`config.mk`:
```
export PLATFORM = ihp-sg13g2
export DESIGN_NAME = dram_ref_sched
export DESIGN_NICKNAME = d
export VERILOG_FILES = /design/src/rtl/dram_ref_sched.sv
export SDC_FILE = /design/constraint.sdc
export NUM_CORES = 1
export LEC_CHECK = 0
export BUFFER_PORTS_ARGS = -buffer_cell sg13g2_buf_2
export CAP_MARGIN = 0
export CORE_ASPECT_RATIO = 0.7
export CORE_MARGIN = 20
export CORE_UTILIZATION = 29
export CTS_CLUSTER_SIZE = 8
export DETAILED_ROUTE_END_ITERATION = 7
export SLEW_MARGIN = 20
export SYNTH_ARGS = -nofsm -noshare
export SYNTH_HDL_FRONTEND = slang
export SYNTH_SLANG_ARGS = --single-unit
```
`constraint.sdc`:
```
create_clock -name CLK -period 2.3 [get_ports CLK]
set_input_delay 0.23 -clock CLK [delete_from_list [all_inputs] [get_ports CLK]]
set_output_delay 0.23 -clock CLK [all_outputs]
set_load 0.03 [all_outputs]
```
`src/rtl/dram_ref_sched.sv`:
```
// rtl/dram_ref_sched.sv - DRAM refresh scheduler and FSB/refresh access arbiter
// Owed refreshes accumulate on an interval timer and are drained by CAS-before-RAS sequences.
module dram_ref_sched #(
    parameter int REF_PERIOD = 375,
    parameter int URG_THRESH = 2,
    parameter int MAX_PEND   = 4,
    parameter int TRAS       = 3,
    parameter int TRP        = 2
) (
    input  logic       CLK,
    input  logic       RES,
    input  logic       RAMReq,
    input  logic       RAMEnd,
    output logic       RAMGnt,
    output logic       RefCAS,
    output logic       RefRAS,
    output logic       RefBusy,
    output logic       RefReq,
    output logic       RefUrg,
    output logic [2:0] RefPend,
    output logic       RefOvf
);

    localparam int TW = (REF_PERIOD > 1) ? $clog2(REF_PERIOD) : 1;
    localparam int PW = $clog2(TRAS + TRP + 1);
    localparam logic [TW-1:0] TICK_LAST = TW'(REF_PERIOD - 1);
    localparam logic [PW-1:0] RAS_LAST  = PW'(TRAS - 1);
    localparam logic [PW-1:0] PRE_LAST  = PW'(TRP - 1);
    localparam logic [2:0]    PEND_MAX  = 3'(MAX_PEND);
    localparam logic [2:0]    PEND_URG  = 3'(URG_THRESH);

    typedef enum logic [2:0] {
        S_IDLE,
        S_RAM,
        S_RCAS,
        S_RRAS,
        S_RPRE
    } state_t;

    state_t        state_q, state_d;
    logic [TW-1:0] tick_cnt_q, tick_cnt_d;
    logic [PW-1:0] phase_q, phase_d;
    logic [2:0]    pend_q, pend_d;
    logic          ovf_q, ovf_d;
    logic          ram_gnt_q, ram_gnt_d;
    logic          ref_cas_q, ref_cas_d;
    logic          ref_ras_q, ref_ras_d;
    logic          ref_busy_q, ref_busy_d;
    logic          ref_req_q, ref_req_d;
    logic          ref_urg_q, ref_urg_d;
    logic          tick;
    logic          ref_done;

    assign tick     = (tick_cnt_q == TICK_LAST);
    assign ref_done = (state_q == S_RPRE) && (phase_q == PRE_LAST);

    always_ff @(posedge CLK) begin
        if (RES) begin
            state_q    <= S_IDLE;
            tick_cnt_q <= '0;
            phase_q    <= '0;
            pend_q     <= '0;
            ovf_q      <= 1'b0;
            ram_gnt_q  <= 1'b0;
            ref_cas_q  <= 1'b0;
            ref_ras_q  <= 1'b0;
            ref_busy_q <= 1'b0;
            ref_req_q  <= 1'b0;
            ref_urg_q  <= 1'b0;
        end else begin
            state_q    <= state_d;
            tick_cnt_q <= tick_cnt_d;
            phase_q    <= phase_d;
            pend_q     <= pend_d;
            ovf_q      <= ovf_d;
            ram_gnt_q  <= ram_gnt_d;
            ref_cas_q  <= ref_cas_d;
            ref_ras_q  <= ref_ras_d;
            ref_busy_q <= ref_busy_d;
            ref_req_q  <= ref_req_d;
            ref_urg_q  <= ref_urg_d;
        end
    end

    // A tick and a completed refresh in the same cycle cancel out, so no overflow either.
    always_comb begin
        tick_cnt_d = tick ? '0 : tick_cnt_q + TW'(1);
        pend_d     = pend_q;
        ovf_d      = ovf_q;
        if (tick && !ref_done) begin
            if (pend_q == PEND_MAX) begin
                ovf_d = 1'b1;
            end else begin
                pend_d = pend_q + 3'd1;
            end
        end else if (ref_done && !tick) begin
            pend_d = pend_q - 3'd1;
        end
    end

    always_comb begin
        state_d = state_q;
        phase_d = '0;
        case (state_q)
            S_IDLE: begin
                if (ref_urg_q) begin
                    state_d = S_RCAS;
                end else if (RAMReq) begin
                    state_d = S_RAM;
                end else if (ref_req_q) begin
                    state_d = S_RCAS;
                end
            end
            S_RAM: begin
                if (RAMEnd) begin
                    state_d = S_IDLE;
                end
            end
            S_RCAS: state_d = S_RRAS;
            S_RRAS: begin
                if (phase_q == RAS_LAST) begin
                    state_d = S_RPRE;
                end else begin
                    phase_d = phase_q + PW'(1);
                end
            end
            S_RPRE: begin
                if (phase_q == PRE_LAST) begin
                    state_d = S_IDLE;
                end else begin
                    phase_d = phase_q + PW'(1);
                end
            end
            default: state_d = S_IDLE;
        endcase
    end

    // Strobes are decoded from the next state so they appear registered with the state.
    always_comb begin
        ram_gnt_d  = (state_d == S_RAM);
        ref_cas_d  = (state_d == S_RCAS) || (state_d == S_RRAS);
        ref_ras_d  = (state_d == S_RRAS);
        ref_busy_d = (state_d == S_RCAS) || (state_d == S_RRAS) || (state_d == S_RPRE);
        ref_req_d  = (pend_d != 3'd0);
        ref_urg_d  = (pend_d >= PEND_URG);
    end

    assign RAMGnt  = ram_gnt_q;
    assign RefCAS  = ref_cas_q;
    assign RefRAS  = ref_ras_q;
    assign RefBusy = ref_busy_q;
    assign RefReq  = ref_req_q;
    assign RefUrg  = ref_urg_q;
    assign RefPend = pend_q;
    assign RefOvf  = ovf_q;

endmodule

```
`ihp-sg13g2_excerpts/config.mk`:
```
# Excerpt of ihp-sg13g2/config.mk
# A value set with ?= is a default, which the design's own settings replace.
export DONT_USE_CELLS += \
sg13g2_lgcp_1 \
sg13g2_sighold \
sg13g2_slgcp_1 \
sg13g2_dfrbp_2
export IO_PLACER_V ?= Metal2
export IO_PLACER_H ?= Metal3
export MIN_ROUTING_LAYER    ?= Metal2
export MAX_ROUTING_LAYER    ?= Metal5
```
`ihp-sg13g2_excerpts/tech.lef`:
```
# Excerpt of ihp-sg13g2/lef/sg13g2_tech.lef
LAYER Metal2
  TYPE ROUTING ;
  DIRECTION VERTICAL ;
  PITCH 0.48 ;
  WIDTH 0.20 ;
END Metal2
LAYER Metal3
  TYPE ROUTING ;
  DIRECTION HORIZONTAL ;
  PITCH 0.42 ;
  WIDTH 0.20 ;
END Metal3
LAYER Metal4
  TYPE ROUTING ;
  DIRECTION VERTICAL ;
  PITCH 0.48 ;
  WIDTH 0.20 ;
END Metal4
LAYER Metal5
  TYPE ROUTING ;
  DIRECTION HORIZONTAL ;
  PITCH 0.42 ;
  WIDTH 0.20 ;
END Metal5
# Excerpt of ihp-sg13g2/lef/sg13g2_stdcell.lef
SITE CoreSite
  CLASS CORE ;
  SIZE 0.48 BY 3.78 ;
END CoreSite
```
`ihp-sg13g2_excerpts/setRC.tcl`:
```
# Excerpt of ihp-sg13g2/setRC.tcl
# Resistance in kohm and capacitance in pF, per um of wire. Final timing uses extracted values instead.
set_layer_rc -layer Metal2 -resistance 2.53519E-03 -capacitance 1.69121E-04
set_layer_rc -layer Metal3 -resistance 1.54329E-03 -capacitance 1.82832E-04
set_layer_rc -layer Metal4 -resistance 6.31424E-04 -capacitance 1.66454E-04
set_layer_rc -layer Metal5 -resistance 6.84051E-04 -capacitance 8.57431E-05
set_wire_rc -signal -resistance 2.07259E-03 -capacitance 1.73072E-04
set_wire_rc -clock -resistance 2.48603E-03 -capacitance 1.44812E-04
```
`ihp-sg13g2_excerpts/cells.lib`:
```
/* An excerpt, not the whole library; the values are those that the flow read. It holds, for a
   selection of cell families, the type with the most instances after synthesis (run 1). It also
   covers part of the worst setup path after synthesis (run 1). Delay tables are given for some arcs
   of that path. Other cells, attributes and tables are omitted. */
/* ihp-sg13g2/lib/sg13g2_stdcell_typ_1p20V_25C.lib */
library (sg13g2_stdcell_typ_1p20V_25C) {
  delay_model : table_lookup;
  capacitive_load_unit (1,pf);
  leakage_power_unit : "1pW";
  time_unit : "1ns";
  voltage_unit : "1V";
  nom_temperature : 25;
  nom_voltage : 1.2;
  operating_conditions (sg13g2_stdcell_typ_1p20V_25C) {
    process : 1;
    temperature : 25;
    voltage : 1.2;
  }
  lu_table_template (TIMING_DELAY_7x7ds1) {
    variable_1 : input_net_transition;
    variable_2 : total_output_net_capacitance;
  }
  cell (sg13g2_a21oi_1) {
    area : 9.072;
    cell_leakage_power : 114.477;
    pin (Y) {
      direction : "output";
      function : "!((A1*A2)+B1)";
    }
    pin (A1) {
      direction : "input";
      capacitance : 0.00301392;
    }
    pin (A2) {
      direction : "input";
      capacitance : 0.00304949;
    }
    pin (B1) {
      direction : "input";
      capacitance : 0.00287829;
    }
  }
  cell (sg13g2_and3_1) {
    area : 12.7008;
    pin (X) {
      direction : "output";
      function : "(A*B*C)";
      timing () {
        related_pin : "C";
        timing_sense : positive_unate;
        timing_type : combinational;
        cell_fall (TIMING_DELAY_7x7ds1) {
          index_1 ("0.0186, 0.0966, 0.174, 0.3294, 0.6408, 1.263, 2.5074");
          index_2 ("0.001, 0.0234, 0.039, 0.0648, 0.108, 0.18, 0.3");
          values ( \
            "0.0691248, 0.127808, 0.163167, 0.220994, 0.317289, 0.477243, 0.743771", \
            "0.107598, 0.167, 0.202496, 0.260353, 0.356611, 0.516647, 0.782975", \
            "0.133672, 0.194448, 0.230026, 0.287952, 0.384342, 0.544417, 0.810937", \
            "0.171955, 0.236009, 0.271603, 0.329525, 0.425936, 0.586035, 0.852555", \
            "0.224921, 0.29634, 0.33174, 0.389874, 0.486123, 0.646142, 0.912649", \
            "0.289271, 0.372907, 0.411, 0.468294, 0.564599, 0.724253, 0.990121", \
            "0.369636, 0.471019, 0.512221, 0.572568, 0.667637, 0.828499, 1.09372" \
          );
        }
      }
    }
    pin (A) {
      direction : "input";
      capacitance : 0.00253572;
    }
    pin (B) {
      direction : "input";
      capacitance : 0.00251441;
    }
    pin (C) {
      direction : "input";
      capacitance : 0.00252248;
    }
  }
  cell (sg13g2_buf_2) {
    area : 9.072;
    pin (X) {
      direction : "output";
      function : "A";
      timing () {
        related_pin : "A";
        timing_sense : positive_unate;
        timing_type : combinational;
        cell_fall (TIMING_DELAY_7x7ds1) {
          index_1 ("0.0186, 0.0966, 0.174, 0.3294, 0.6408, 1.263, 2.5074");
          index_2 ("0.001, 0.0468, 0.078, 0.1296, 0.216, 0.36, 0.6");
          values ( \
            "0.0610477, 0.122568, 0.157706, 0.215185, 0.311077, 0.470558, 0.736255", \
            "0.0973287, 0.160149, 0.195372, 0.252816, 0.348678, 0.508213, 0.773823", \
            "0.121182, 0.185907, 0.221283, 0.278717, 0.374545, 0.533945, 0.799671", \
            "0.154834, 0.224317, 0.259635, 0.317004, 0.4127, 0.572011, 0.837483", \
            "0.200369, 0.278554, 0.314848, 0.371552, 0.466412, 0.625818, 0.890958", \
            "0.25536, 0.348347, 0.386094, 0.442896, 0.537948, 0.696205, 0.961124", \
            "0.323575, 0.436744, 0.478766, 0.539276, 0.635419, 0.794093, 1.05872" \
          );
        }
      }
    }
    pin (A) {
      direction : "input";
      capacitance : 0.00261926;
    }
  }
  cell (sg13g2_dfrbpq_1) {
    area : 48.9888;
    cell_leakage_power : 510.516;
    pin (Q) {
      direction : "output";
      function : "IQ";
      timing () {
        related_pin : "CLK";
        timing_sense : non_unate;
        timing_type : rising_edge;
        cell_fall (TIMING_DELAY_7x7ds1) {
          index_1 ("0.0186, 0.0966, 0.174, 0.3294, 0.6408, 1.263, 2.5074");
          index_2 ("0.001, 0.0234, 0.039, 0.0648, 0.108, 0.18, 0.3");
          values ( \
            "0.154285, 0.209118, 0.243731, 0.300859, 0.396453, 0.555453, 0.820278", \
            "0.191894, 0.246853, 0.281603, 0.338701, 0.434144, 0.593605, 0.857955", \
            "0.217177, 0.272107, 0.306819, 0.363899, 0.459339, 0.618299, 0.883161", \
            "0.253708, 0.308658, 0.343414, 0.400468, 0.495945, 0.654813, 0.919667", \
            "0.304544, 0.359502, 0.394272, 0.451322, 0.546755, 0.705678, 0.97054", \
            "0.373717, 0.428682, 0.463415, 0.520528, 0.615938, 0.774976, 1.03977", \
            "0.460282, 0.51517, 0.549932, 0.607023, 0.702482, 0.861511, 1.12629" \
          );
        }
      }
    }
    pin (CLK) {
      direction : "input";
      capacitance : 0.00276968;
    }
    pin (D) {
      direction : "input";
      capacitance : 0.00141962;
    }
    pin (RESET_B) {
      direction : "input";
      capacitance : 0.00508666;
    }
    ff (IQ,IQN) {
      clear : "RESET_B'";
      clocked_on : "CLK";
      next_state : "D";
    }
  }
  cell (sg13g2_nand2_1) {
    area : 7.2576;
    cell_leakage_power : 81.2456;
    pin (Y) {
      direction : "output";
      function : "!(A*B)";
    }
    pin (A) {
      direction : "input";
      capacitance : 0.00288593;
    }
    pin (B) {
      direction : "input";
      capacitance : 0.00297812;
    }
  }
  cell (sg13g2_nor2_1) {
    area : 7.2576;
    cell_leakage_power : 82.9235;
    pin (Y) {
      direction : "output";
      function : "!(A+B)";
    }
    pin (A) {
      direction : "input";
      capacitance : 0.00304068;
    }
    pin (B) {
      direction : "input";
      capacitance : 0.00291906;
    }
  }
  cell (sg13g2_xnor2_1) {
    area : 14.5152;
    cell_leakage_power : 194.767;
    pin (Y) {
      direction : "output";
      function : "!(A^B)";
    }
    pin (A) {
      direction : "input";
      capacitance : 0.00562179;
    }
    pin (B) {
      direction : "input";
      capacitance : 0.00508831;
    }
  }
}
```
Word level (Yosys, flattened, before mapping). Index checks and enable logic that the tools add are counted.

Word-level logic and storage cells: 52. Input bits: 4. Bits in read-only memories: 0. Output and inout port bits: 10. Memories: 0. Latch bits: 0. Bits in writable memories: 0. Register bits after elaboration: 25.

$add $sub $neg: 4. Multiply operators: 0. Shift-type cells: 0. Reductions and logical operators: 11. Mux-type cells: 13. $lt $le $gt $ge: 1. Equality and inequality tests: 12. Divide/modulo/power cells: 0. Bitwise gates (word level): 0.

Operators by type and width (number): $mux 3 (11); $eq 3x2->1 const B (5); $pmux 3 s5 (1); $add 9x1->9 const B (1); $eq 3x1->1 const B (3); $eq 3x3->1 const B (3); $eq 9x9->1 const B (1); $add 3x1->3 const B (2); $pmux 3 s2 (1); $ge 3x2->1 const B (1); $logic_and 1x1->1 (3); $logic_not 3->1 (1); $reduce_bool 3->1 (1); $sub 3x1->3 const B (1); $logic_not 1->1 (2); $logic_or 1x1->1 (2); $reduce_and 2->1 (1); $reduce_or 2->1 (1).

Logic depth before layout (Yosys ltp). Gate-level depths: netlist (run 1).

Word-level depth: 7. Gate-level depth with buffers: 6. Mapped depth without buffers: 5.

Worst setup path after synthesis (run 1). OpenSTA, ideal clock, no wires.

Path type: reg2reg. Start: register, netlist name RefCAS. End: register pend_q[2], in the netlist RefPend[2]. Data required time: 2.174 ns. Buffers on the path: 2. Setup slack: 1.168 ns. Arrival time: 1.006 ns. Clock period less this slack: 1.132 ns. Cell stages (with the launch flop): 7. Cells stage by stage: dfrbpq_1 > buf_2 > or4_1 > buf_4 > or4_1 > and3_1 > nor3_2.

RTL lines: end signal, assigned (line 74) `pend_q <= pend_d;`; end, declared (line 43) `logic [2:0] pend_q, pend_d;`.

Worst setup path after layout (run 1).
Start: register tick_cnt_q[0]. End: register pend_q[0], in the netlist RefPend[0].

Longest elaborated chain between the ends: 5. Elaborated cells between the ends (all ways): 6.

Ends and longest elaborated chain: start, declared (line 41) `logic [TW-1:0] tick_cnt_q, tick_cnt_d;`; start signal, assigned (line 72) `tick_cnt_q <= tick_cnt_d;`; $eq 9x9->1 (*) (line 54) `assign tick = (tick_cnt_q == TICK_LAST);`; $logic_not 1->1 (line 96) `end else if (ref_done && !tick) begin`; $logic_and 1x1->1 (line 96); $mux 3 (line 96); $mux 3 (*) (line 90) `if (tick && !ref_done) begin`.

Every way passes the cells marked *; elsewhere a longest branch is shown, timed or not. A chain may end at the register's enable or synchronous reset.

Cells and area after synthesis (run 1), for the excerpt's cell types.
Cells by type: dfrbpq_1 (number 24, area of all instances 1175.7 um2); nor2_1 (number 20, area of all instances 145.2 um2); nand2_1 (number 11, area of all instances 79.8 um2); a21oi_1 (number 9, area of all instances 81.6 um2); xnor2_1 (number 6, area of all instances 87.1 um2); and3_1 (number 2, area of all instances 25.4 um2); buf_2 (number 2, area of all instances 18.1 um2); types not in the excerpt (26) (number 63, area of all instances 718.5 um2); all cells (number 137, area of all instances 2331.5 um2).

Worst setup path after synthesis (run 1), arc by arc. OpenSTA, ideal clock, no wires.

Path type: reg2reg. Launch clock arrival: 0.0000 ns.

Arc by arc: dfrbpq_1 (timing arc CLK -> Q, edges rise -> fall, input slew 0.0000 ns, fanout 2, output load 0.0326 pF, cell delay 0.2205 ns); buf_2 (timing arc A -> X, edges fall -> fall, input slew 0.1060 ns, fanout 9, output load 0.0288 pF, cell delay 0.1385 ns); or4_1 (timing arc B -> X, edges fall -> fall, input slew 0.0578 ns, fanout 1, output load 0.0036 pF, cell delay 0.2045 ns); buf_4 (timing arc A -> X, edges fall -> fall, input slew 0.0439 ns, fanout 6, output load 0.0188 pF, cell delay 0.0870 ns); or4_1 (timing arc C -> X, edges fall -> fall, input slew 0.0301 ns, fanout 2, output load 0.0055 pF, cell delay 0.1873 ns); and3_1 (timing arc C -> X, edges fall -> fall, input slew 0.0505 ns, fanout 1, output load 0.0058 pF, cell delay 0.0974 ns); nor3_2 (timing arc B -> Y, edges fall -> rise, input slew 0.0325 ns, fanout 1, output load 0.0014 pF, cell delay 0.0709 ns).

Arrival time: 1.0061 ns. Data required time: 2.1737 ns. Setup slack: 1.1676 ns.

==> impl_metrics.ini, run 1 <==
[drt]
wl_metal3_um = 1830
vias_per_cell = 5.44
wl_metal2_um = 1590
drtAntennaViolNets = 0
post-route-drc-count = 0
vias = 979
wirelength_um = 3440
drtIter0Drc = 26
wire_per_inst_um = 19.1
route.metal4.wl_um = 28
drt-pass1-iter-count = 4

[cts]
cts.sinks = 24
cts_setup_buffers = 0
clkTransAtPathRegs_ps = 40
cts_buffer_depth = 2
htree_levels = 2
ctsRootBufferMaster = buf_4
cts-resized-gates = 0
cts_buffers = 5
postCtsHoldBufs = 0
cts_tree = built
clk_latency_ps = 190

[timing]
drv_fanout = 0
finalHoldViolCount = 0
drv_slew = 0
tns_ps = 0
slew_headroom = 0.911
setup_violations = 0
period_share = 0.537
rsz0062_at_grt = false
period_minus_slack_ps = 1240
clock.fmax_mhz = 809
tightestPinTransition_ps = 224
finClkSkew_ps = 1.45

[power]
leakage_nw = 318
internal_power_mw = 0.661
power.density_nw_per_um2 = 285
power_frac_comb = 0.030
design_power_total_mw = 0.762
power_frac_seq = 0.756
clkPwrFrac = 0.215
switchingPower_mw = 0.101
swShare = 0.133
peakVddDrop_v = 0.00332

[setup_path]
reg2reg_slack_ps = 1060
path_cells = nand2b_1, nor4_2, buf_1, and2_1, o21ai_1, a221oi_1
critPathArrivalTime_ps = 1290
cp.depth = 6
r2r_start = tick_cnt_q[0]
start_kind = flip-flop
max_stage_delay_ps = 220
critical_path.startpoint = tick_cnt_q[0]
end_kind = flip-flop
path_buf_inv = 1
cpMaxStageDelayCell = dfrbpq_1
r2r_cells = 6
critical_path_class = reg2reg
crit_required_ps = 2350
cp_max_fo = 8
critical-path-top-delay-family = simple AND/OR/NAND/NOR gates
r2r-end = RefPend[0]
crit_path_end = RefPend[0]

[placement]
dp_hpwl_um = 2720
port_buffers = 13
gp_congestion = 0.487

[layout]
diodes = 0
area_growth_pct = 14.8
nFillCells = 503
drive_gt1_frac = 0.133
nets = 186

[synthesis]
synth.distinct_cells = 33
synth_most_common_cell = dfrbpq_1
netlist_instances = 137
synth_top_area_cell = dfrbpq_1
synth_area_per_cell_um2 = 17.0
yosysSeqAreaShare = 0.504
ys_seq_elements = 24
ys.flop_type = dfrbpq_1
netlist_area_um2 = 2330
synthTopCellsByArea = dfrbpq_1 50%, nor2_1 6.2%, xnor2_1 3.7%, a21oi_1 3.5%, nand2_1 3.4%
synthTopCellsByCount = 24 x dfrbpq_1, 20 x nor2_1, 11 x nand2_1
synth_top_area_frac = 0.504
yosysWarnings = 1

[run_status]
status = completed

[global_route]
grt_overflow = 0
antenna_found_initial = 0
grt_pass1_wl_um = 5620
grtUsageTotal = 0.0295
grt_max_degree = 9
grt_pass1_vias = 1043

[die]
dieHeight_um = 115
dieArea_um2 = 16900
start_util = 0.305
rows = 19
core-area_um2 = 7650
fp.dieW_um = 147
taps = 0
io_pins = 14

[worst_hold_path]
hp-class = in2reg

[run]
drv_cap = 0
[stage by stage]
stage	setup slack (ps)	instance area (µm²)	std cells	hold slack (ps)	util
after floorplan	1170	2500	160	291	-
after global placement	1130	2600	175	294	0.340
after detailed placement	1080	2600	175	287	0.340
after CTS	1060	2680	180	215	0.350
after global routing	985	2680	180	221	0.350
final	1060	2680	180	213	0.350
[power by group through the flow]
stage / sequential (mW) / combinational [mW] / clock [mW]
5_1_grt: 0.575 / 0.0256 / 0.184
6_report: 0.576 / 0.0226 / 0.164
2_1_floorplan: 0.583 / 0.0151 / 0
3_5_place_dp: 0.583 / 0.0223 / 0
4_1_cts: 0.575 / 0.0225 / 0.172
3_3_place_gp: 0.583 / 0.0226 / 0
[how the worst min path moves through the flow]
| stage | startpoint | endpoint | slack (ps) | cells past startpoint |
|---|---|---|---|---|
| CTS | RES | phase_q[2] | 220 | 2 |
| finish | RES | phase_q[2] | 210 | 2 |
| detailed placement | RefOvf | RefOvf | 290 | 2 |
| floorplan | tick_cnt_q[0] | tick_cnt_q[0] | 290 | 1 |
| global placement | RefOvf | RefOvf | 290 | 2 |
| global route | RES | phase_q[2] | 220 | 2 |
[final cells by class]
class,instances,area [µm²],area share
flip-flops and latches,24,1180,0.439
multi-input cells,104,1070,0.399
tie cells,24,174,0.0651
repair buffers,20,169,0.0631
clock buffers,5,72.6,0.0271
inverters,3,16.3,0.00610
[state kept, by name, indices dropped and copies added (netlist names)]
| name | count |
|---|---|
| tick_cnt_q | 9 |
| state_q | 2 |
| RefBusy | 1 |
| RAMGnt | 1 |
| RefCAS | 1 |
| RefUrg | 1 |
| RefReq | 1 |
| RefOvf | 1 |
| RefRAS | 1 |
| RefPend | 3 |
| phase_q | 3 |
[cells in the final DEF (no fill, tap or decap), drive strengths merged, types with 2 or more instances in the layout]
cell type and instances:
or2 3, nor2 20, and4 2, nand2b 7
inv 3, o21ai 5, nor2b 7, nor3 3
nand3 4, or4 2, and3 2, buf 25
nand2 11, xor2 4, a221oi 2, a21oi 9
tiehi 24, dfrbpq 24, xnor2 6, mux2 2
and2 3, nor4 7, a21o 2
[cell families (layout without fill, tap and decap cells)]
logic type                count (synthesis)  count (layout)  share of synthesized area
xor gates and xnor gates                 10              10                     0.0623
and+or+nand+nor                          73              73                      0.297
buffers and inverters                     8              28                     0.0342
muxes                                     2               2                     0.0163
other                                     1              24                    0.00311
DFF                                      24              24                      0.504
AOI/OAI and AO/OA                        19              19                     0.0825
[routing by layer]
| layer | GRT usage | share of wire | vias up |
|---|---|---|---|
| Metal5 | 0 | 0 | - |
| Metal4 | 0 | 0.0081 | 0 |
| Metal3 | 0.0549 | 0.53 | 6 |
| Metal2 | 0.0642 | 0.46 | 421 |
| Metal1 | - | - | 552 |
(Power assumes the default switching activity.)
==> run 2: changes to the inputs <==
==> constraint.sdc (replaced) <==
create_clock -name CLK -period 1.1 [get_ports CLK]
set_input_delay 0.11 -clock CLK [delete_from_list [all_inputs] [get_ports CLK]]
set_output_delay 0.11 -clock CLK [all_outputs]
set_load 0.03 [all_outputs]
==> run 2 against run 1 <==
Effect of this change:
- critical endpoint is now RefPend[2]
- via count up 6.5%
- sequential share of layout area down 3.0 points
- worst setup slack worse by 1000 ps
==> impl_metrics.ini, run 2 (synthesis gave the netlist of run 1 again) <==
[timing]
finClkSkew_ps = 3.58
drv_slew = 0
setup_violations = 0
drv_fanout = 0
finalHoldViolCount = 0
period_minus_slack_ps = 1070
clock.fmax_mhz = 935
tns_ps = 0
tightestPinTransition_ps = 245
slew_headroom = 0.902
rsz0062_at_grt = true
period_share = 0.972

[power]
leakage_nw = 307
power.density_nw_per_um2 = 572
peakVddDrop_v = 0.00468
design_power_total_mw = 1.65

[layout]
area_growth_pct = 23.4
top_register = tick_cnt_q
drive_gt1_frac = 0.158
nets = 205
final_cell_mix = 26 x buf_1, 24 x tiehi, 23 x dfrbpq_1, 20 x nor2_1, 15 x buf_2
layout_commonest_cell = buf_1
diodes = 0
seq_area_um2 = 1180
multiInputGateArea_um2 = 1090
nFillCells = 492
largest_register_ffs = 9

[cts]
cts_buffer_depth = 2
cts.sinks = 24
ctsRootBufferMaster = buf_4
cts_tree = built
clk_latency_ps = 190
htree_levels = 2
cts_buffers = 5
clkTransAtPathRegs_ps = 50
postCtsHoldBufs = 0

[setup_path]
critical_path_class = reg2reg
start_kind = flip-flop
critPathArrivalTime_ps = 1140
crit_required_ps = 1170
end_kind = flip-flop
cp_max_fo = 5

[drt]
drt-pass1-iter-count = 3
drtIter0Drc = 39
vias_per_cell = 5.16
vias = 1043
wire_per_inst_um = 18.1
post-route-drc-count = 0
wirelength_um = 3650
drtAntennaViolNets = 0

[die]
dieArea_um2 = 16900
dieHeight_um = 115
rows = 19
start_util = 0.305
fp.dieW_um = 147
core-area_um2 = 7650
io_pins = 14
taps = 0

[global_route]
grt_pass1_wl_um = 5920
grt_overflow = 0
grt_max_degree = 9
grt_pass1_vias = 1096
grtUsageTotal = 0.0311
antenna_found_initial = 0

[run_status]
status = completed

[worst_hold_path]
hp-class = in2reg

[placement]
gp_congestion = 0.486
port_buffers = 13
dp_hpwl_um = 2910

[run]
drv_cap = 0
[run 2: final timing paths]
check,from,endpoint,slack [ps],depth (start not counted)
min,RES,RefPend[2],120,2
max reg2reg,state_q[0],RefPend[2],30,5
min reg2reg,RefOvf,RefOvf,300,2
max,state_q[0],RefPend[2],30,5
[run 2: critical path, cell delays in order, from the launching register on]
cell and delay [ps]:
dfrbpq_1 180, nand2b_2 120, or4_1 260, or4_1 200, and3_1 110, nor3_2 80
[run 2: metrics by stage]
stage	instance area [µm²]	hold WS (ps)	util	worst slack, ps	instances
finish	2880	125	0.376	30.6	202
global route	2880	115	0.376	-20.8	202
CTS	2850	116	0.372	17.1	201
detailed placement	2740	278	0.358	5.45	191
global placement	2740	277	0.358	13.3	191
floorplan	2510	178	-	26.9	160
[run 2: metal layers]
layer | wire length [µm] | up-vias | track usage | share of wire
Metal1 | - | 593 | - | -
Metal2 | 1680 | 448 | 0.0647 | 0.46
Metal3 | 1970 | 2 | 0.0599 | 0.54
Metal4 | 7 | 0 | 0 | 0.0019
Metal5 | 0 | - | 0 | 0
[run 2: final cells by class]
cell class                 count  area share
sequential                    24       0.409
tie                           24      0.0605
clock buffer                   8      0.0328
inverter                       3     0.00567
timing repair buffer          39       0.113
multi-input combinational    104       0.378
[run 2: what timing repair did]
action,CTS,global route
setup buffers,2,1
pin swaps,3,2
setup endpoints to repair,1,6
gates resized for setup,0,5
[run 2: report_power, final]
part | internal, mW | switching [mW]
combinational | 0.0262 | 0.0360
sequential | 1.19 | 0.00358
clock | 0.198 | 0.189
total | 1.42 | 0.229
